Note: the PDK is modified. The flow below ran on ASAP7 with modified .lib files, in which the cells' delays, pin capacitances and power were randomly rescaled. The results are therefore not those of the original ASAP7. The other PDK files (.lef, .gds, wire RC) are unchanged.

`src/rtl/combo_lock_ctrl.sv`:
```
// combo_lock_ctrl: keypad combination lock with lockout and reprogrammable code; `COMBO_LOCK_TIMEOUT_EN adds an inactivity timeout
module combo_lock_ctrl #(
  parameter int CODE_LEN = 4,
  parameter logic [4*CODE_LEN-1:0] DEFAULT_CODE = {4'd0, 4'd8, 4'd2, 4'd5},
  parameter int MAX_FAIL = 3,
  parameter int LOCKOUT_CYC = 1000,
  parameter int TIMEOUT_CYC = 500
) (
  input  logic                            clk,
  input  logic                            reset,
  input  logic                            key_vld,
  input  logic [3:0]                      key_val,
  input  logic                            key_clr,
  input  logic                            prog_req,
  input  logic                            relock,
  output logic                            unlocked,
  output logic                            alarm,
  output logic [2:0]                      state,
  output logic [$clog2(CODE_LEN+1)-1:0]   digit_cnt,
  output logic [$clog2(MAX_FAIL+1)-1:0]   fail_cnt
);
  localparam int DW = $clog2(CODE_LEN+1);
  localparam int FW = $clog2(MAX_FAIL+1);
  localparam int LW = $clog2(LOCKOUT_CYC);
  localparam int EW = 4*CODE_LEN;
  localparam logic [DW-1:0] DLAST = DW'(CODE_LEN-1);
  localparam logic [FW-1:0] FLAST = FW'(MAX_FAIL-1);
  localparam logic [FW-1:0] FMAX = FW'(MAX_FAIL);
  localparam logic [LW-1:0] LINIT = LW'(LOCKOUT_CYC-1);
  typedef enum logic [2:0] {IDLE = 3'd0, ENTRY = 3'd1, OPEN = 3'd2, PROG = 3'd3, LOCKOUT = 3'd4} state_e;
  if (CODE_LEN < 2 || MAX_FAIL < 1 || LOCKOUT_CYC < 2 || TIMEOUT_CYC < 1) begin : g_bad_param
    $error("combo_lock_ctrl: parameter out of range");
  end
  state_e state_q, state_d;
  logic [EW-1:0] entry_q, entry_d, code_q, code_d, shifted;
  logic [DW-1:0] digit_q, digit_d;
  logic [FW-1:0] fail_q, fail_d;
  logic [LW-1:0] lock_q, lock_d;
  logic unlocked_q, alarm_q, dig, tmo_hit;
  assign dig = key_vld && key_val < 4'd10;
  assign shifted = {entry_q[EW-5:0], key_val};
`ifdef COMBO_LOCK_TIMEOUT_EN
  localparam int TW = $clog2(TIMEOUT_CYC+1);
  localparam logic [TW-1:0] TLAST = TW'(TIMEOUT_CYC-1);
  logic [TW-1:0] tmo_q;
  logic busy;
  assign busy = state_q == ENTRY || state_q == PROG;
  assign tmo_hit = busy && tmo_q == TLAST;
  // restarts on every accepted key and whenever the state changes
  always_ff @(posedge clk) begin
    if (!reset) tmo_q <= '0;
    else tmo_q <= (busy && state_d == state_q && !dig) ? tmo_q + 1'b1 : '0;
  end
`else
  assign tmo_hit = 1'b0;
`endif
  always_comb begin
    state_d = state_q;
    entry_d = entry_q;
    code_d = code_q;
    digit_d = digit_q;
    fail_d = fail_q;
    lock_d = lock_q;
    case (state_q)
      IDLE: if (dig) begin
        entry_d = shifted;
        digit_d = DW'(1);
        state_d = ENTRY;
      end
      ENTRY: if (key_clr || tmo_hit) begin
        digit_d = '0;
        state_d = IDLE;
      end else if (dig) begin
        entry_d = shifted;
        digit_d = digit_q == DLAST ? '0 : digit_q + 1'b1;
        if (digit_q == DLAST) begin
          if (shifted == code_q) begin
            fail_d = '0;
            state_d = OPEN;
          end else if (fail_q == FLAST) begin
            fail_d = FMAX;
            lock_d = LINIT;
            state_d = LOCKOUT;
          end else begin
            fail_d = fail_q + 1'b1;
            state_d = IDLE;
          end
        end
      end
      OPEN: if (relock) state_d = IDLE;
        else if (prog_req) begin
          digit_d = '0;
          state_d = PROG;
        end
      PROG: if (relock || key_clr || tmo_hit) begin
        digit_d = '0;
        state_d = relock ? IDLE : OPEN;
      end else if (dig) begin
        entry_d = shifted;
        digit_d = digit_q == DLAST ? '0 : digit_q + 1'b1;
        code_d = digit_q == DLAST ? shifted : code_q;
        state_d = digit_q == DLAST ? OPEN : PROG;
      end
      LOCKOUT: if (lock_q == '0) begin
        fail_d = '0;
        state_d = IDLE;
      end else lock_d = lock_q - 1'b1;
      default: state_d = IDLE;
    endcase
  end
  always_ff @(posedge clk) begin
    if (!reset) begin
      state_q <= IDLE;
      entry_q <= '0;
      code_q <= DEFAULT_CODE;
      digit_q <= '0;
      fail_q <= '0;
      lock_q <= '0;
      unlocked_q <= 1'b0;
      alarm_q <= 1'b0;
    end else begin
      state_q <= state_d;
      entry_q <= entry_d;
      code_q <= code_d;
      digit_q <= digit_d;
      fail_q <= fail_d;
      lock_q <= lock_d;
      unlocked_q <= state_d == OPEN || state_d == PROG;
      alarm_q <= state_d == LOCKOUT;
    end
  end
  assign state = state_q;
  assign unlocked = unlocked_q;
  assign alarm = alarm_q;
  assign digit_cnt = digit_q;
  assign fail_cnt = fail_q;
endmodule

```
`config.mk`:
```
export PLATFORM = asap7
export DESIGN_NAME = combo_lock_ctrl
export DESIGN_NICKNAME = d
export VERILOG_FILES = /design/src/rtl/combo_lock_ctrl.sv
export SDC_FILE = /design/constraint.sdc
export NUM_CORES = 1
export LEC_CHECK = 0
export BUFFER_PORTS_ARGS = -buffer_cell BUFx2_ASAP7_75t_R
export CELL_PAD_IN_SITES_DETAIL_PLACEMENT = 1
export CELL_PAD_IN_SITES_GLOBAL_PLACEMENT = 1
export CORE_ASPECT_RATIO = 0.75
export CORE_MARGIN = 1.5
export CORE_UTILIZATION = 52
export CORNER = WC
export CTS_CLUSTER_SIZE = 16
export DETAILED_ROUTE_END_ITERATION = 10
export GPL_TIMING_DRIVEN = 1
export PLACE_DENSITY = 0.95
export SETUP_SLACK_MARGIN = 40.0
export SLEW_MARGIN = 25
export SYNTH_ARGS = -nofsm -noshare
export SYNTH_HDL_FRONTEND = slang
export SYNTH_SLANG_ARGS = --single-unit
export TNS_END_PERCENT = 30
export WC_NLDM_LIB_FILES = /design/modified/asap7sc7p5t_AO_RVT_SS_nldm_211120.lib /design/modified/asap7sc7p5t_INVBUF_RVT_SS_nldm_220122.lib /design/modified/asap7sc7p5t_OA_RVT_SS_nldm_211120.lib /design/modified/asap7sc7p5t_SIMPLE_RVT_SS_nldm_211120.lib /design/modified/asap7sc7p5t_SEQ_RVT_SS_nldm_220123.lib
```
`constraint.sdc`:
```
# times in ps, capacitances in fF
create_clock -name clk -period 750 [get_ports clk]
set_input_delay 37.5 -clock clk [delete_from_list [all_inputs] [get_ports clk]]
set_output_delay 37.5 -clock clk [all_outputs]
set_load 1 [all_outputs]
```
`asap7_excerpts/config.mk`:
```
# From asap7/config.mk (excerpt)
# A value set with ?= is a default, which the design's own settings replace.
export DONT_USE_CELLS          = *x1p*_ASAP7* *xp*_ASAP7*
export DONT_USE_CELLS          += SDF* ICG*
export IO_PLACER_H             ?= M4
export IO_PLACER_V             ?= M5
export MIN_ROUTING_LAYER       ?= M2
export MIN_CLK_ROUTING_LAYER   ?= M4
export MAX_ROUTING_LAYER       ?= M7
```
`asap7_excerpts/tech.lef`:
```
# From asap7/lef/asap7_tech_1x_201209.lef (excerpt)
LAYER M2
  TYPE ROUTING ;
  DIRECTION HORIZONTAL ;
  WIDTH 0.018 ;
  PITCH 0.045 0.036 ;
END M2
LAYER M3
  TYPE ROUTING ;
  DIRECTION VERTICAL ;
  PITCH 0.036 ;
  WIDTH 0.018 ;
END M3
LAYER M4
  TYPE ROUTING ;
  DIRECTION HORIZONTAL ;
  PITCH 0.048 ;
  WIDTH 0.024 ;
END M4
LAYER M5
  TYPE ROUTING ;
  DIRECTION VERTICAL ;
  PITCH 0.048 ;
  WIDTH 0.024 ;
END M5
LAYER M6
  TYPE ROUTING ;
  DIRECTION HORIZONTAL ;
  PITCH 0.064 ;
  WIDTH 0.032 ;
END M6
LAYER M7
  TYPE ROUTING ;
  DIRECTION VERTICAL ;
  PITCH 0.064 ;
  WIDTH 0.032 ;
  TYPE ROUTING ;
  DIRECTION VERTICAL ;
END M7
# From asap7/lef/asap7sc7p5t_28_R_1x_220121a.lef (excerpt)
SITE asap7sc7p5t
  CLASS CORE ;
  SIZE 0.054 BY 0.270 ;
END asap7sc7p5t
```
`asap7_excerpts/setRC.tcl`:
```
# From asap7/setRC.tcl (excerpt)
# kohm/um and fF/um, for estimates until the routed wires are extracted.
set_layer_rc -layer M2 -resistance 4.62311E-02 -capacitance 1.84542E-01
set_layer_rc -layer M3 -resistance 3.63251E-02 -capacitance 1.53955E-01
set_layer_rc -layer M4 -resistance 2.03083E-02 -capacitance 1.89434E-01
set_layer_rc -layer M5 -resistance 1.93005E-02 -capacitance 1.71593E-01
set_layer_rc -layer M6 -resistance 1.18619E-02 -capacitance 1.76146E-01
set_layer_rc -layer M7 -resistance 1.25311E-02 -capacitance 1.47030E-01
set_wire_rc -signal -resistance 3.23151E-02 -capacitance 1.73323E-01
set_wire_rc -clock -resistance 5.13971E-02 -capacitance 1.44549E-01
```
`asap7_excerpts/modified/cells.lib`:
```
/* modified .lib: these are not the original PDK's values */
/* An excerpt, not the whole library; the values are the modified ones that the flow read. It holds,
   for a selection of cell families, the type with the most total area after synthesis of the first
   run. Some cells of the worst setup path after layout of the first run are included. Some of that
   path's arcs have their delay table, with only the index points near the path's slews and loads.
   The other tables are samples, cut to their first index points. Units and nominal conditions, the
   same in each file, are given once. Everything else is left out. */
/* /design/modified/asap7sc7p5t_AO_RVT_SS_nldm_211120.lib (modified) */
library (asap7sc7p5t_AO_RVT_SS_nldm_211120) {
  delay_model : table_lookup;
  capacitive_load_unit (1,ff);
  leakage_power_unit : "1pW";
  time_unit : "1ps";
  voltage_unit : "1V";
  nom_voltage : 0.63;
  lu_table_template (delay_template_7x7_x1) {
    variable_1 : input_net_transition;
    variable_2 : total_output_net_capacitance;
  }
  cell (AO21x1_ASAP7_75t_R) {
    area : 0.08748;
    leakage_power () {
      value : 1196.68;
    }
    pin (Y) {
      direction : output;
      function : "(A1 * A2) + (B)";
      timing () {
        related_pin : "A1";
        timing_sense : positive_unate;
        timing_type : combinational;
        cell_rise (delay_template_7x7_x1) {
          index_1 ("5, 10");
          index_2 ("0.72, 1.44, 2.88");
          values ( \
            "20.8508, 25.2878, 33.4623", \
            "21.9178, 26.3574, 34.5307" \
          );
        }
      }
    }
    pin (A1) {
      direction : input;
      capacitance : 0.42704;
      rise_capacitance : 0.42704;
      fall_capacitance : 0.42086;
    }
    pin (A2) {
      direction : input;
      capacitance : 0.438449;
      rise_capacitance : 0.438252;
      fall_capacitance : 0.438449;
    }
    pin (B) {
      direction : input;
      capacitance : 0.439187;
      rise_capacitance : 0.436033;
      fall_capacitance : 0.439187;
    }
  }
}
/* /design/modified/asap7sc7p5t_INVBUF_RVT_SS_nldm_220122.lib (modified) */
library (asap7sc7p5t_INVBUF_RVT_SS_nldm_211120) {
  lu_table_template (delay_template_7x7_x1) {
    variable_1 : input_net_transition;
    variable_2 : total_output_net_capacitance;
  }
  cell (BUFx6f_ASAP7_75t_R) {
    area : 0.1458;
    leakage_power () {
      value : 4809.05;
    }
    pin (Y) {
      direction : output;
      function : "A";
      timing () {
        related_pin : "A";
        timing_sense : positive_unate;
        timing_type : combinational;
        cell_rise (delay_template_7x7_x1) {
          index_1 ("5, 10");
          index_2 ("2.88, 5.76");
          values ( \
            "24.4349, 28.9423", \
            "26.6981, 31.2824" \
          );
        }
      }
    }
    pin (A) {
      direction : input;
      capacitance : 1.07447;
      rise_capacitance : 1.07447;
      fall_capacitance : 1.0733;
    }
  }
  cell (INVx1_ASAP7_75t_R) {
    area : 0.04374;
    leakage_power () {
      value : 1096.09;
    }
    pin (Y) {
      direction : output;
      function : "!A";
      timing () {
        related_pin : "A";
        timing_sense : negative_unate;
        timing_type : combinational;
        cell_rise (delay_template_7x7_x1) {
          index_1 ("5, 10");
          index_2 ("0.72, 1.44");
          values ( \
            "7.7501, 11.4062", \
            "9.13029, 12.8116" \
          );
        }
      }
    }
    pin (A) {
      direction : input;
      capacitance : 0.671369;
      rise_capacitance : 0.671369;
      fall_capacitance : 0.67061;
    }
  }
}
/* /design/modified/asap7sc7p5t_OA_RVT_SS_nldm_211120.lib (modified) */
library (asap7sc7p5t_OA_RVT_SS_nldm_211120) {
  lu_table_template (delay_template_7x7_x1) {
    variable_1 : input_net_transition;
    variable_2 : total_output_net_capacitance;
  }
  power_lut_template (power_template_7x7_x1) {
    variable_1 : input_transition_time;
    variable_2 : total_output_net_capacitance;
  }
  cell (OA211x2_ASAP7_75t_R) {
    area : 0.11664;
    leakage_power () {
      value : 1773.33;
    }
    pin (Y) {
      direction : output;
      function : "(A1 * B * C) + (A2 * B * C)";
      internal_power () {
        related_pin : "C";
        when : "(!A1 * A2 * B)";
        rise_power (power_template_7x7_x1) {
          index_1 ("5, 10");
          index_2 ("1.44, 2.88, 5.76");
          values ( \
            "0.174487, 0.179059, 0.185561", \
            "0.173666, 0.178252, 0.184814" \
          );
        }
      }
    }
    pin (A1) {
      direction : input;
      capacitance : 0.475144;
      rise_capacitance : 0.472557;
      fall_capacitance : 0.475144;
    }
    pin (A2) {
      direction : input;
      capacitance : 0.505473;
      rise_capacitance : 0.505473;
      fall_capacitance : 0.505001;
    }
    pin (B) {
      direction : input;
      capacitance : 0.383189;
      rise_capacitance : 0.383189;
      fall_capacitance : 0.377932;
    }
    pin (C) {
      direction : input;
      capacitance : 0.393914;
      rise_capacitance : 0.393914;
      fall_capacitance : 0.386682;
    }
  }
  cell (OAI21x1_ASAP7_75t_R) {
    area : 0.11664;
    pin (Y) {
      direction : output;
      function : "(!A1 * !A2) + (!B)";
      timing () {
        related_pin : "A1";
        timing_sense : negative_unate;
        timing_type : combinational;
        cell_rise (delay_template_7x7_x1) {
          index_1 ("20, 40, 80");
          index_2 ("0.72, 1.44");
          values ( \
            "15.2478, 18.887", \
            "19.4155, 23.735", \
            "24.8478, 30.4404" \
          );
        }
      }
    }
    pin (A1) {
      direction : input;
      capacitance : 1.07965;
      rise_capacitance : 1.07965;
      fall_capacitance : 1.0694;
    }
    pin (A2) {
      direction : input;
      capacitance : 0.918085;
      rise_capacitance : 0.918085;
      fall_capacitance : 0.916124;
    }
    pin (B) {
      direction : input;
      capacitance : 1.22594;
      rise_capacitance : 1.22497;
      fall_capacitance : 1.22594;
    }
  }
}
/* /design/modified/asap7sc7p5t_SIMPLE_RVT_SS_nldm_211120.lib (modified) */
library (asap7sc7p5t_SIMPLE_RVT_SS_nldm_211120) {
  lu_table_template (delay_template_7x7_x1) {
    variable_1 : input_net_transition;
    variable_2 : total_output_net_capacitance;
  }
  power_lut_template (power_template_7x7_x1) {
    variable_1 : input_transition_time;
    variable_2 : total_output_net_capacitance;
  }
  cell (AND2x2_ASAP7_75t_R) {
    area : 0.08748;
    leakage_power () {
      value : 2936;
    }
    pin (Y) {
      direction : output;
      function : "(A * B)";
      timing () {
        related_pin : "A";
        timing_sense : positive_unate;
        timing_type : combinational;
        cell_rise (delay_template_7x7_x1) {
          index_1 ("5, 10, 20");
          index_2 ("1.44, 2.88");
          values ( \
            "22.6653, 27.2099", \
            "23.8074, 28.3498", \
            "25.9057, 30.4339" \
          );
        }
      }
    }
    pin (A) {
      direction : input;
      capacitance : 0.478821;
      rise_capacitance : 0.478821;
      fall_capacitance : 0.467755;
    }
    pin (B) {
      direction : input;
      capacitance : 0.524715;
      rise_capacitance : 0.52418;
      fall_capacitance : 0.524715;
    }
  }
  cell (NAND2x1_ASAP7_75t_R) {
    area : 0.08748;
    leakage_power () {
      value : 1427.86;
    }
    pin (Y) {
      direction : output;
      function : "(!A) + (!B)";
      internal_power () {
        related_pin : "B";
        rise_power (power_template_7x7_x1) {
          index_1 ("5, 10, 20");
          index_2 ("0.72, 1.44");
          values ( \
            "0.187349, 0.193209", \
            "0.179655, 0.186992", \
            "0.17368, 0.177638" \
          );
        }
      }
    }
    pin (A) {
      direction : input;
      capacitance : 0.906401;
      rise_capacitance : 0.906401;
      fall_capacitance : 0.874572;
    }
    pin (B) {
      direction : input;
      capacitance : 0.905955;
      rise_capacitance : 0.905865;
      fall_capacitance : 0.905955;
    }
  }
  cell (NAND3x1_ASAP7_75t_R) {
    area : 0.16038;
    pin (Y) {
      direction : output;
      function : "(!A) + (!B) + (!C)";
      timing () {
        related_pin : "C";
        timing_sense : negative_unate;
        timing_type : combinational;
        cell_rise (delay_template_7x7_x1) {
          index_1 ("40, 80");
          index_2 ("0.72, 1.44");
          values ( \
            "25.4911, 29.3327", \
            "34.8571, 39.7777" \
          );
        }
      }
    }
    pin (A) {
      direction : input;
      capacitance : 1.18119;
      rise_capacitance : 1.18012;
      fall_capacitance : 1.18119;
    }
    pin (B) {
      direction : input;
      capacitance : 1.14769;
      rise_capacitance : 1.14769;
      fall_capacitance : 1.10471;
    }
    pin (C) {
      direction : input;
      capacitance : 1.09689;
      rise_capacitance : 1.09689;
      fall_capacitance : 1.0455;
    }
  }
  cell (NOR2x1_ASAP7_75t_R) {
    area : 0.08748;
    leakage_power () {
      value : 1122.6;
    }
    pin (Y) {
      direction : output;
      function : "(!A * !B)";
      timing () {
        related_pin : "A";
        timing_sense : negative_unate;
        timing_type : combinational;
        cell_fall (delay_template_7x7_x1) {
          index_1 ("40, 80");
          index_2 ("1.44, 2.88, 5.76");
          values ( \
            "35.7146, 45.3099, 62.8295", \
            "48.9897, 61.9873, 82.5578" \
          );
        }
      }
    }
    pin (A) {
      direction : input;
      capacitance : 0.836782;
      rise_capacitance : 0.812652;
      fall_capacitance : 0.836782;
    }
    pin (B) {
      direction : input;
      capacitance : 0.850532;
      rise_capacitance : 0.850532;
      fall_capacitance : 0.848999;
    }
  }
  cell (OR2x2_ASAP7_75t_R) {
    area : 0.08748;
    pin (Y) {
      direction : output;
      function : "(A) + (B)";
      timing () {
        related_pin : "B";
        timing_sense : positive_unate;
        timing_type : combinational;
        cell_rise (delay_template_7x7_x1) {
          index_1 ("10, 20, 40");
          index_2 ("1.44, 2.88");
          values ( \
            "20.7534, 24.7772", \
            "23.4797, 27.537", \
            "28.758, 32.8004" \
          );
        }
      }
    }
    pin (A) {
      direction : input;
      capacitance : 0.510877;
      rise_capacitance : 0.501814;
      fall_capacitance : 0.510877;
    }
    pin (B) {
      direction : input;
      capacitance : 0.525767;
      rise_capacitance : 0.525767;
      fall_capacitance : 0.52468;
    }
  }
  cell (OR3x1_ASAP7_75t_R) {
    area : 0.08748;
    leakage_power () {
      value : 997.444;
    }
    pin (Y) {
      direction : output;
      function : "(A) + (B) + (C)";
    }
    pin (A) {
      direction : input;
      capacitance : 0.593113;
      rise_capacitance : 0.593113;
      fall_capacitance : 0.592314;
    }
    pin (B) {
      direction : input;
      capacitance : 0.551775;
      rise_capacitance : 0.544654;
      fall_capacitance : 0.551775;
    }
    pin (C) {
      direction : input;
      capacitance : 0.552338;
      rise_capacitance : 0.542689;
      fall_capacitance : 0.552338;
    }
  }
  cell (OR4x1_ASAP7_75t_R) {
    area : 0.10206;
    pin (Y) {
      direction : output;
      function : "(A) + (B) + (C) + (D)";
      timing () {
        related_pin : "C";
        timing_sense : positive_unate;
        timing_type : combinational;
        cell_rise (delay_template_7x7_x1) {
          index_1 ("10, 20");
          index_2 ("5.76, 11.52, 23.04, 46.08");
          values ( \
            "42.1764, 70.2264, 126.196, 238.039", \
            "44.9874, 73.0485, 129.024, 240.869" \
          );
        }
      }
    }
    pin (A) {
      direction : input;
      capacitance : 0.598307;
      rise_capacitance : 0.598307;
      fall_capacitance : 0.595264;
    }
    pin (B) {
      direction : input;
      capacitance : 0.55067;
      rise_capacitance : 0.543759;
      fall_capacitance : 0.55067;
    }
    pin (C) {
      direction : input;
      capacitance : 0.546321;
      rise_capacitance : 0.537783;
      fall_capacitance : 0.546321;
    }
    pin (D) {
      direction : input;
      capacitance : 0.566942;
      rise_capacitance : 0.556514;
      fall_capacitance : 0.566942;
    }
  }
  cell (XNOR2x2_ASAP7_75t_R) {
    area : 0.16038;
    leakage_power () {
      value : 2361.57;
    }
    pin (Y) {
      direction : output;
      function : "(A * B) + (!A * !B)";
      timing () {
        related_pin : "A";
        timing_sense : positive_unate;
        timing_type : combinational;
        when : "B";
        cell_rise (delay_template_7x7_x1) {
          index_1 ("5, 10, 20");
          index_2 ("1.44, 2.88, 5.76");
          values ( \
            "40.6046, 48.0982, 61.0459", \
            "42.2898, 49.786, 62.7349", \
            "45.611, 53.0935, 66.0464" \
          );
        }
      }
    }
    pin (A) {
      direction : input;
      capacitance : 0.983388;
      rise_capacitance : 0.982501;
      fall_capacitance : 0.983388;
    }
    pin (B) {
      direction : input;
      capacitance : 0.936082;
      rise_capacitance : 0.936082;
      fall_capacitance : 0.843276;
    }
  }
}
/* /design/modified/asap7sc7p5t_SEQ_RVT_SS_nldm_220123.lib (modified) */
library (asap7sc7p5t_SEQ_RVT_SS_nldm_220123) {
  lu_table_template (delay_template_7x7) {
    variable_1 : input_net_transition;
    variable_2 : total_output_net_capacitance;
  }
  power_lut_template (passive_power_template_7x1) {
    variable_1 : input_transition_time;
  }
  cell (DFFHQNx1_ASAP7_75t_R) {
    area : 0.2916;
    leakage_power () {
      value : 3431.58;
    }
    pin (QN) {
      direction : output;
      function : "IQN";
      timing () {
        related_pin : "CLK";
        timing_sense : non_unate;
        timing_type : rising_edge;
        cell_rise (delay_template_7x7) {
          index_1 ("20, 40, 80");
          index_2 ("1.44, 2.88, 5.76");
          values ( \
            "89.3929, 103.032, 126.049", \
            "96.8029, 110.442, 133.454", \
            "108.095, 121.738, 144.752" \
          );
        }
      }
    }
    pin (CLK) {
      direction : input;
      capacitance : 0.522566;
      rise_capacitance : 0.522483;
      fall_capacitance : 0.522566;
      internal_power () {
        when : "(!D * !QN)";
        fall_power (passive_power_template_7x1) {
          index_1 ("5, 10");
          values ( \
            "0.406172, 0.404279" \
          );
        }
      }
    }
    pin (D) {
      direction : input;
      capacitance : 0.613929;
      rise_capacitance : 0.613929;
      fall_capacitance : 0.606829;
    }
    ff (IQN,IQNN) {
      clocked_on : "CLK";
      next_state : "!D";
    }
  }
}
```
The following results are with the modified .lib, not the original.
## Word-level counts from Yosys, hierarchy flattened

Cells that the tools add are included.
W data, S select, Z words.

- Flip-flop bits (word level): 52
- Logic and storage cells: 87

- Equal/unequal tests: 21
- Add/sub/neg operators: 3
- Magnitude comparators: 1
- Reductions and logical operators: 13
- Bitwise gates (word level): 1
- Mux-type cells: 40

Operator list:

| operator | number |
|---|---|
| $mux W10 | 6 |
| $mux W3 | 18 |
| $mux W16 | 3 |
| $pmux W16 S3 | 1 |
| $ne A2 B2 Y1 const B | 11 |
| $pmux W10 S2 | 1 |
| $eq A16 B16 Y1 | 1 |
| $eq A3 B2 Y1 const B | 5 |
| $pmux W3 S5 | 1 |
| $mux W2 | 7 |
| $pmux W3 S4 | 1 |
| $logic_not A10 Y1 | 1 |
| $sub A10 B1 Y10 const B | 1 |
| $reduce_and A4 Y1 | 2 |
| $reduce_and A7 Y1 | 1 |
| $eq A3 B3 Y1 const B | 2 |
| $reduce_and A5 Y1 | 1 |
| $lt A4 B4 Y1 const B | 1 |
| $pmux W2 S2 | 1 |
| $reduce_bool A4 Y1 | 1 |
| $add A3 B1 Y3 const B | 1 |
| $eq A3 B1 Y1 const B | 1 |
| $logic_not A3 Y1 | 1 |
| $reduce_and A3 Y1 | 1 |
| 8 further kinds | 9 |

## Logic depth before layout (Yosys ltp)

Gate-level depths: netlist of the first run.

- Word-level depth: 9
- Gate-level depth with buffers: 8

## Worst setup path after synthesis of the first run

No wires, ideal clock.

- Kind: register to register
- From: reg entry_q[3]
- To: reg lock_q[2]
- Buffers on the path: 1
- Data required time: 739.3 ps
- Stages on the path, launching flop included: 8
- Data arrival time: 376.9 ps
- Setup slack: 362.5 ps
- Cells stage by stage: DFFHQNx1 -> XNOR2x1 -> AND4x1 -> AND5x2 -> NAND2x2 -> AO21x1 -> BUFx6f -> OA211x2

- Longest elaborated chain between the ends: 3

RTL lines:

| what | RTL line | RTL |
|---|---|---|
| start, declared | 35 | `logic [EW-1:0] entry_q, entry_d, code_q, code_d, shifted;` |
| start signal, assigned | 123 | `entry_q <= entry_d;` |
| $eq A16 B16 Y1 | 77 | `if (shifted == code_q) begin` |
| $ne A2 B2 Y1 (no line) | -- |  |
| $reduce_and A7 Y1 (no line) | -- |  |
| end signal, assigned | 127 | `lock_q <= lock_d;` |
| end, declared | 38 | `logic [LW-1:0] lock_q, lock_d;` |

Every way passes these cells.
A chain may end at the register's enable or synchronous reset.

## Worst setup path in the final report of the first run

- From: reg digit_q[0] (netlist: digit_cnt[0])
- To: reg code_q[2]

- Longest elaborated chain between the ends: 2

RTL lines:

| what | RTL line | RTL |
|---|---|---|
| start, declared | 36 | `logic [DW-1:0] digit_q, digit_d;` |
| start signal, assigned | 125 | `digit_q <= digit_d;` |
| $eq A3 B2 Y1 | 101 | `code_d = digit_q == DLAST ? shifted : code_q;` |
| $reduce_and A4 Y1 (no line) | -- |  |
| end signal, assigned | 124 | `code_q <= code_d;` |
| end, declared | 35 |  |

Every way passes these cells.

## Use of the excerpt's cells after synthesis of the first run

Cells by type:

| cell | number | total area (µm²) |
|---|---|---|
| DFFHQNx1 | 46 | 13.414 |
| OA211x2 | 30 | 3.499 |
| NAND2x1 | 35 | 3.062 |
| INVx1 | 30 | 1.312 |
| XNOR2x2 | 8 | 1.283 |
| AND2x2 | 13 | 1.137 |
| OR3x1 | 11 | 0.962 |
| NOR2x1 | 10 | 0.875 |
| AO21x1 | 8 | 0.700 |
| BUFx6f | 4 | 0.583 |
| OAI21x1 | 5 | 0.583 |
| OR2x2 | 4 | 0.350 |
| OR4x1 | 3 | 0.306 |
| NAND3x1 | 1 | 0.160 |
| types not in the excerpt (20) | 68 | 7.742 |
| all cells | 276 | 35.969 |

## Slew, load and delay along the final worst setup path of the first run

Loads are pin plus wire capacitance. Wire resistance can move a delay away from a plain table lookup.

- Kind: register to register
- Launch clock arrival: 103.2 ps

Arcs:

| cell | pins | transitions | wire delay to the input (ps) | slew at the input (ps) | fanout | load (fF) | arc delay (ps) |
|---|---|---|---|---|---|---|---|
| DFFHQNx1 | CLK to QN | rise to rise | 0.0 | 78.4 | 4 | 3.01 | 122.2 |
| NOR2x1 | A to Y | rise to fall | 0.4 | 66.8 | 2 | 1.85 | 48.0 |
| NAND3x1 | C to Y | fall to rise | 0.1 | 48.0 | 2 | 1.10 | 29.5 |
| OR2x2 | B to Y | rise to rise | 0.1 | 31.1 | 2 | 1.05 | 25.3 |
| OR4x1 | C to Y | rise to rise | 0.1 | 11.1 | 18 | 15.66 | 89.1 |
| NOR2x1 | B to Y | rise to fall | 2.1 | 182.3 | 1 | 1.38 | 63.2 |
| OAI21x1 | A1 to Y | fall to rise | 0.2 | 65.8 | 1 | 0.68 | 22.6 |

- Data arrival time: 506.0 ps
- Data required time: 833.2 ps
- Setup slack: 327.2 ps

The following results are with the modified .lib, not the original.
==> results by group, run 1 <==
Run status
  – Status: complete, no violations

Min path
  – Hold EP: state[0]
  – Hold path start: prog_req
  – Worst min-delay path category: input pin to register
  – Hold path cells: 6

GRT
  – First-pass GRT wire length: between 1000 and 1500 µm
  – Maximum number of pins on one net before global-route repair: between 40 and 50
  – Total Routing Usage GR: under 10%
  – Total global routing overflow: 0
  – Vias in the first global route: between 2000 and 2500

Setup path
  – Critical-path cell list: NOR2x1 -> NAND3x1 -> OR2x2 -> OR4x1 -> NOR2x1 -> OAI21x1
  – Crit path kind: register to register
  – Crit end category: register
  – CP max FO: 18
  – Worst EP arrival: around 510 ps
  – Slowest stage delay, CP: between 100 and 150 ps
  – Critical path required time: roughly 830 ps
  – Critical R2R Launch: digit_cnt[0]
  – CP most frequent cell: NOR2x1
  – Crit start category: register
  – Reg2reg path depth: 6
  – R2R setup slack: approximately 330 ps
  – Slowest-stage cell, CP: DFFHQNx1
  – Reg-to-Reg End: code_q[2]

Die
  – Die Height: between 10 and 15 µm
  – Initial Utilization: between 50% and 60%
  – Core ar.: roughly 67 µm²
  – Die X: roughly 13 µm
  – Die area: about 130 µm²
  – # IOs: 20
  – Placement Rows: 26

Finish
  – Area grow syn2layout: 7.90%
  – Commonest non-fill, non-tap cells in the layout: DFFHQNx1, NAND2x1, BUFx2, INVx1, OA211x2
  – Final #Nets: slightly above 300
  – Ant. Diodes: 0
  – Most common cell after layout, fill and taps aside: DFFHQNx1
  – Share of layout cells above drive strength 1: about two fifths

Logic synthesis
  – Seq cells post-synth: between 40 and 50
  – Async set or reset register ratio after synthesis: 0%
  – Yosys cell types: 34
  – Yosys top cell by area: DFFHQNx1
  – Synthesized area: around 36 µm²
  – Yosys top cell area share: a little under two fifths
  – Synth Instances: 276
  – Sequential element share of the synthesized area: 37.3%
  – Top cells by area, synth: DFFHQNx1, OA211x2, NAND2x1, OA21x2, INVx1
  – Syn nets: 286
  – Syn Area/Cell: around 0.13 µm²
  – Synth Warn #: 1
  – Main synth FF type: DFFHQNx1

Clock tree
  – Register clock-pin slew on the reported worst setup and hold paths: just under 80 ps
  – Root Driver: BUFx2
  – CTS sink count: 46
  – Post-CTS setup buffer count: 0
  – Htree depth: 2
  – Worst-Skew Late Latency: between 100 and 150 ps
  – CTS max path bufs: 2
  – Clock buffer count from CTS: 5
  – CTS tree: built

Power and ir drop
  – Leak: approximately 520 nW
  – Pwr dens: roughly 2500 nW/µm²
  – Max VDD drop: about 630 µV

Place
  – Gpl congestion: between 0.5 and 0.6
  – I/O Buffers: 19
  – Placement Setup Slack: about 350 ps
  – DP Wirelength: around 470 µm

STA
  – Headroom to the max-slew limit: between 30% and 40%
  – Period utilization: ~56%
  – Final worst slack: between 300 and 400 ps
  – Max Clock Freq: approximately 2400 MHz
  – Slew @ Worst Pin: 196 ps
  – Final min period: ~420 ps
  – Worst Skew: around 14 ps
  – RSZ-0062 raised after global routing: false
  – Setup violators final: 0
  – Setup tns final: 0 ps
  – Final Max Slew Viols: 0
  – Final hold vios: 0

Routing
  – Drt pass-1 iters: 3
  – Final ANT Viol Nets: 0
  – Post-Route WL: roughly 660 µm
  – WL/cell: 1.88 µm
  – Vias: ~2400
  – DRC errors left: 0
  – Via density: 6.88
  – Iteration-0 DRC Markers: 73

Run
  – Max Cap Viol: 0
==> stage by stage <==
stage               hold WS (ps)  area [µm²]  util (%)  std cells  power (mW)
global placement            88.4        37.5      55.8        333      0.0680
finish                      12.4        38.8      57.8        351      0.0960
CTS                         9.12        38.8      57.8        351      0.0964
global route                6.24        38.8      57.8        351      0.0987
floorplan                   49.8        36.0         -        276      0.0659
detailed placement          90.4        37.5      55.8        333      0.0681
==> critical path, delay by kind of cell, from the launching register on <==
kind               cells  cell delay (ps)
and+or+nand+nor        5              255
DFF                    1              122
AOI/OAI and AO/OA      1               23
==> area by class of cell <==
type	instances	area [µm²]
fillers	482	28.3
multi-input cells	183	19.6
flip-flops and latches	46	13.4
repair buffers	31	2.27
well taps	52	1.52
inverters	32	1.44
clock buffers	6	0.467
clock inverters	1	0.0875
==> cells by family after synthesis <==
| logic type | after synthesis | share of synthesized area [%] |
|---|---|---|
| compound gates | 63 | 19.4 |
| buf+inv | 47 | 8.19 |
| flops | 46 | 37.3 |
| simple gates | 104 | 27.7 |
| xor+xnor | 16 | 7.42 |
==> cell usage after synthesis, types with 7 or more instances <==
| master | number |
|---|---|
| DFFHQNx1 | 46 |
| NAND2x1 | 35 |
| INVx1 | 30 |
| OA211x2 | 30 |
| OA21x2 | 14 |
| AND2x2 | 13 |
| AND3x1 | 12 |
| OR3x1 | 11 |
| NOR2x1 | 10 |
| AO21x1 | 8 |
| XNOR2x2 | 8 |
| AND4x1 | 7 |
| BUFx2 | 7 |
==> how the worst max path moves through the flow <==
stage	from	end	slack [ps]	cells after the start
2_1_floorplan	entry_q[3]	lock_q[2]	362	7
3_3_place_gp	entry_q[2]	lock_q[2]	356	6
3_5_place_dp	digit_cnt[0]	code_q[0]	345	6
4_1_cts	digit_cnt[0]	code_q[2]	332	6
5_1_grt	digit_cnt[0]	code_q[2]	308	6
6_report	digit_cnt[0]	code_q[2]	327	6
==> sequential cells by signal, summed over array words and instances, names as in the netlist <==
register	count
state	2
unlocked	1
lock_q	10
entry_q	12
fail_cnt	2
code_q	16
digit_cnt	3
==> power breakdown <==
group / internal, mW / leakage, nW / switching [mW]
clock: 0.00888 / 7.60 / 0.0200
combinational: 0.00623 / 384 / 0.00555
sequential: 0.0529 / 133 / 0.00185
total: 0.0680 / 524 / 0.0274
==> timing repair <==
| item | CTS | global route |
|---|---|---|
| setup endpoints to repair | 0 | 0 |
| hold buffers | 11 | 0 |
| hold endpoints to repair | 11 | 0 |
| gates resized for setup | 0 | 0 |
==> routing by layer <==
layer	wire length (µm)	vias up	share of wire (%)	GRT usage [%]
M1	-	970	-	-
M2	291	1325	44	15.8
M3	295	109	45	12.2
M4	61	10	9.3	2.63
M5	11	0	1.7	1.76
M6	0	0	0	0
M7	0	-	0	0
Note: power is estimated with default switching activity, not from simulation.
==> inputs of run 2 (changes only) <==
- ABC_AREA: default -> 1
- CORE_UTILIZATION: 52 -> 48
- PLACE_DENSITY: 0.95 -> 0.92
- clock period: 750 -> 395 ps (I/O delays scaled with it)
The following results are with the modified .lib, not the original.
==> run 2 against run 1 <==
Against the previous run:
- critical path depth is the same
- maximum frequency grew 17%
- first-iteration DRC count shrank 45%
==> results by group, run 2 <==
Finish
  – Number of flip-flops under the largest register name: 16 (unchanged)
  – Final #Nets: 389 (+26%)
  – Most common cell after layout, fill and taps aside: NAND2x1
  – Largest regs: code_q: 16 flops, entry_q: 12 flops, lock_q: 10 flops
  – Final cell count without fillers: 436 (+24%)
  – Area grow syn2layout: 12.7%
  – Most flops, register: code_q
  – Ant. Diodes: 0 (unchanged)
  – Design Area, Final: 45.9 µm² (+18%)
  – Share of layout cells above drive strength 1: 31.0% (-7.8 points)
  – Fillers: 615 (+28%)
  – Commonest non-fill, non-tap cells in the layout: NAND2x1, DFFHQNx1, INVx1, BUFx2, OA211x2

Logic synthesis
  – Synth Warn #: 1 (unchanged)
  – Synth Instances: 331 (+20%)
  – Yosys top cell area share: 33.0% (-4.3 points)
  – Async set or reset register ratio after synthesis: 0% (unchanged)
  – Top-count cell post-synth: NAND2x1
  – Complex-gate fraction of the synthesized area: 27.5% (+8.1 points)
  – Yosys cell types: 28 (-18%)
  – Syn nets: 341 (+19%)
  – Post-synthesis adder-cell area fraction: 0% (unchanged)
  – Seq cells post-synth: 46 (unchanged)
  – Xor/xnor share of the synthesized area: 1.18% (-6.2 points)
  – Top cells by area, synth: DFFHQNx1, NAND2x1, OA211x2, AOI22x1, AOI21x1
  – Main synth FF type: DFFHQNx1
  – Simple-Gate Fraction of Synth Area: 28.8% (+1.0 points)
  – Synthesized area: 40.7 µm² (+13%)
  – Largest family of logic cells by synthesized area: simple AND/OR/NAND/NOR gates
  – Syn Area/Cell: 0.123 µm² (-5.7%)
  – Yosys top cell by area: DFFHQNx1
  – Sequential element share of the synthesized area: 33.0% (-4.3 points)
  – Top post-synthesis cells by count: NAND2x1, DFFHQNx1, INVx1

Clock tree
  – Clock buffer count from CTS: 5 (unchanged)
  – Htree depth: 2 (unchanged)
  – Root Driver: BUFx2
  – Register clock-pin slew on the reported worst setup and hold paths: 83 ps (+4 ps)
  – CTS sink count: 46 (unchanged)
  – Worst-Skew Late Latency: 106 ps (about the same)
  – CTS max path bufs: 2 (unchanged)
  – CTS tree: built

GRT
  – First-pass GRT wire length: 1500 µm (+36%)
  – Total global routing overflow: 0 (unchanged)
  – Vias in the first global route: 2907 (+29%)
  – Maximum number of pins on one net before global-route repair: 37 (-20%)
  – Total Routing Usage GR: 7.91% (+1.3 points)

Routing
  – Final ANT Viol Nets: 0 (unchanged)
  – Vias: 3093 (+28%)
  – Via density: 7.09 (+3.1%)
  – M2 wire length: 367 µm (+26%)
  – Post-Route WL: 938 µm (+42%)
  – WL/cell: 2.15 µm (+15%)
  – DRC errors left: 0 (unchanged)
  – M4 wire len: 84 µm (+38%)
  – DR WL M3: 475 µm (+61%)
  – Iteration-0 DRC Markers: 40 (-45%)
  – Max Used Layer: M5
  – Drt pass-1 iters: 4 (+1)

Setup path
  – Crit start category: register
  – Critical path required time: 477 ps (-356 ps)
  – CP delay by family, top: simple AND/OR/NAND/NOR gates
  – Slowest stage delay, CP: 118 ps (-4 ps)
  – Critical-path cell list: INVx2 -> AND4x1 -> NAND2x1 -> OR2x6 -> NAND2x1 -> OA211x2
  – Crit end category: register
  – CP most frequent cell: NAND2x1
  – Worst EP arrival: 443 ps (-63 ps)
  – Crit path kind: register to register
  – CP max FO: 8 (-10)
  – WP buf/inv: 1 (+1)
  – Slowest-stage cell, CP: DFFHQNx1

STA
  – Slew @ Worst Pin: 136 ps (-60.2 ps)
  – RSZ-0062 raised after global routing: true
  – Final min period: 360 ps (-62.4 ps)
  – Period utilization: 91.2% (+35 points)
  – Final hold vios: 0 (unchanged)
  – Final worst slack: 34.6 ps (-293 ps)
  – Worst Skew: 12.8 ps (-0.762 ps)
  – Setup tns final: 0 ps (unchanged)
  – Max Clock Freq: 2770 MHz (+17%)
  – Worst hold slack: 9.63 ps (-2.78 ps)
  – Setup violators final: 0 (unchanged)
  – Headroom to the max-slew limit: 57.4% (+19 points)
  – Final Max Slew Viols: 0 (unchanged)

Die
  – # IOs: 20 (unchanged)
  – Placement Rows: 29 (+12%)
  – Die area: 150 µm² (+16%)
  – Core ar.: 82.9 µm² (+24%)
  – Die X: 13.6 µm (+8.2%)
  – Initial Utilization: 49.1% (-4.5 points)
  – Die Height: 11.0 µm (+7.6%)

Place
  – Placed cell area: 42.4 µm² (+13%)
  – Placement Setup Slack: 32.1 ps (-313 ps)
  – DP Wirelength: 585 µm (+24%)
  – I/O Buffers: 19 (unchanged)
  – Gpl congestion: 0.552 (+5.9%)
  – Placed insts: 396 (+19%)

Power and ir drop
  – Leak: 611 nW (+16%)
  – Max VDD drop: 1780 µV (+180%)
  – Pwr dens: 4240 nW/µm² (+72%)

Min path
  – Worst min-delay path category: input pin to register

Run status
  – Status: complete, no violations

Run
  – Max Cap Viol: 0 (unchanged)
run 2: final timing paths:
check                    start           end  slack [ps]  cells after the start
hold reg to reg      lock_q[8]     lock_q[8]          86                      1
setup / recovery  digit_cnt[0]     code_q[3]          35                      6
hold / removal      key_val[2]  digit_cnt[0]          10                      6
setup reg to reg  digit_cnt[0]     code_q[3]          35                      6
run 2: layer usage:
| metal | vias up | GRT usage (%) |
|---|---|---|
| M4 | 11 | 2.41 |
| M6 | 0 | 0 |
| M5 | 0 | 1.44 |
| M3 | 173 | 16.3 |
| M7 | - | 0 |
| M1 | 1194 | - |
| M2 | 1715 | 18.0 |
run 2: kinds of logic (layout without fill, tap and decap cells):
family,count (synthesis),count (layout)
AOI/OAI and AO/OA,96,96
DFF,46,46
xor gates and xnor gates,3,3
buffers and inverters,63,108
and+or+nand+nor,123,125
run 2: layout make-up:
type                            instances  area [µm²]  share of cell area (%)
Clock buffer                            6       0.510                    1.11
Timing Repair Buffer                   53        4.27                    9.31
Sequential cell                        46        13.4                    29.2
Multi-Input combinational cell        224        23.7                    51.7
Tap cell                               58        1.69                    3.69
Inverter                               49        2.26                    4.93
run 2: through the flow:
step / total power [mW] / utilization (%)
floorplan: 0.133 / -
global placement: 0.137 / 51.2
detailed placement: 0.138 / 51.2
CTS: 0.193 / 55.1
global route: 0.200 / 55.3
finish: 0.195 / 55.3
run 2: timing repair:
item                                   CTS  global route
resized for setup                        4             0
setup endpoints to repair               29            38
endpoints found under the hold margin   18             0
pin swaps                                3             7
setup buffers                           12             2
hold buffers                            18             0
gates cloned                             2             0
run 2: worst register-to-register path: cells and delay by family, from the launching register on:
kind                   cells  stage delay [ps]
AND/OR/NAND/NOR            4              161
flip-flops                 1              118
AO/OA/AOI/OAI              1               33
buffers and inverters      1               26
run 2: where the power goes:
group | internal, mW | total, mW | switching (mW)
logic | 0.0170 | 0.0358 | 0.0182
registers | 0.101 | 0.104 | 0.00317
clock network | 0.0179 | 0.0550 | 0.0371
total | 0.135 | 0.195 | 0.0585
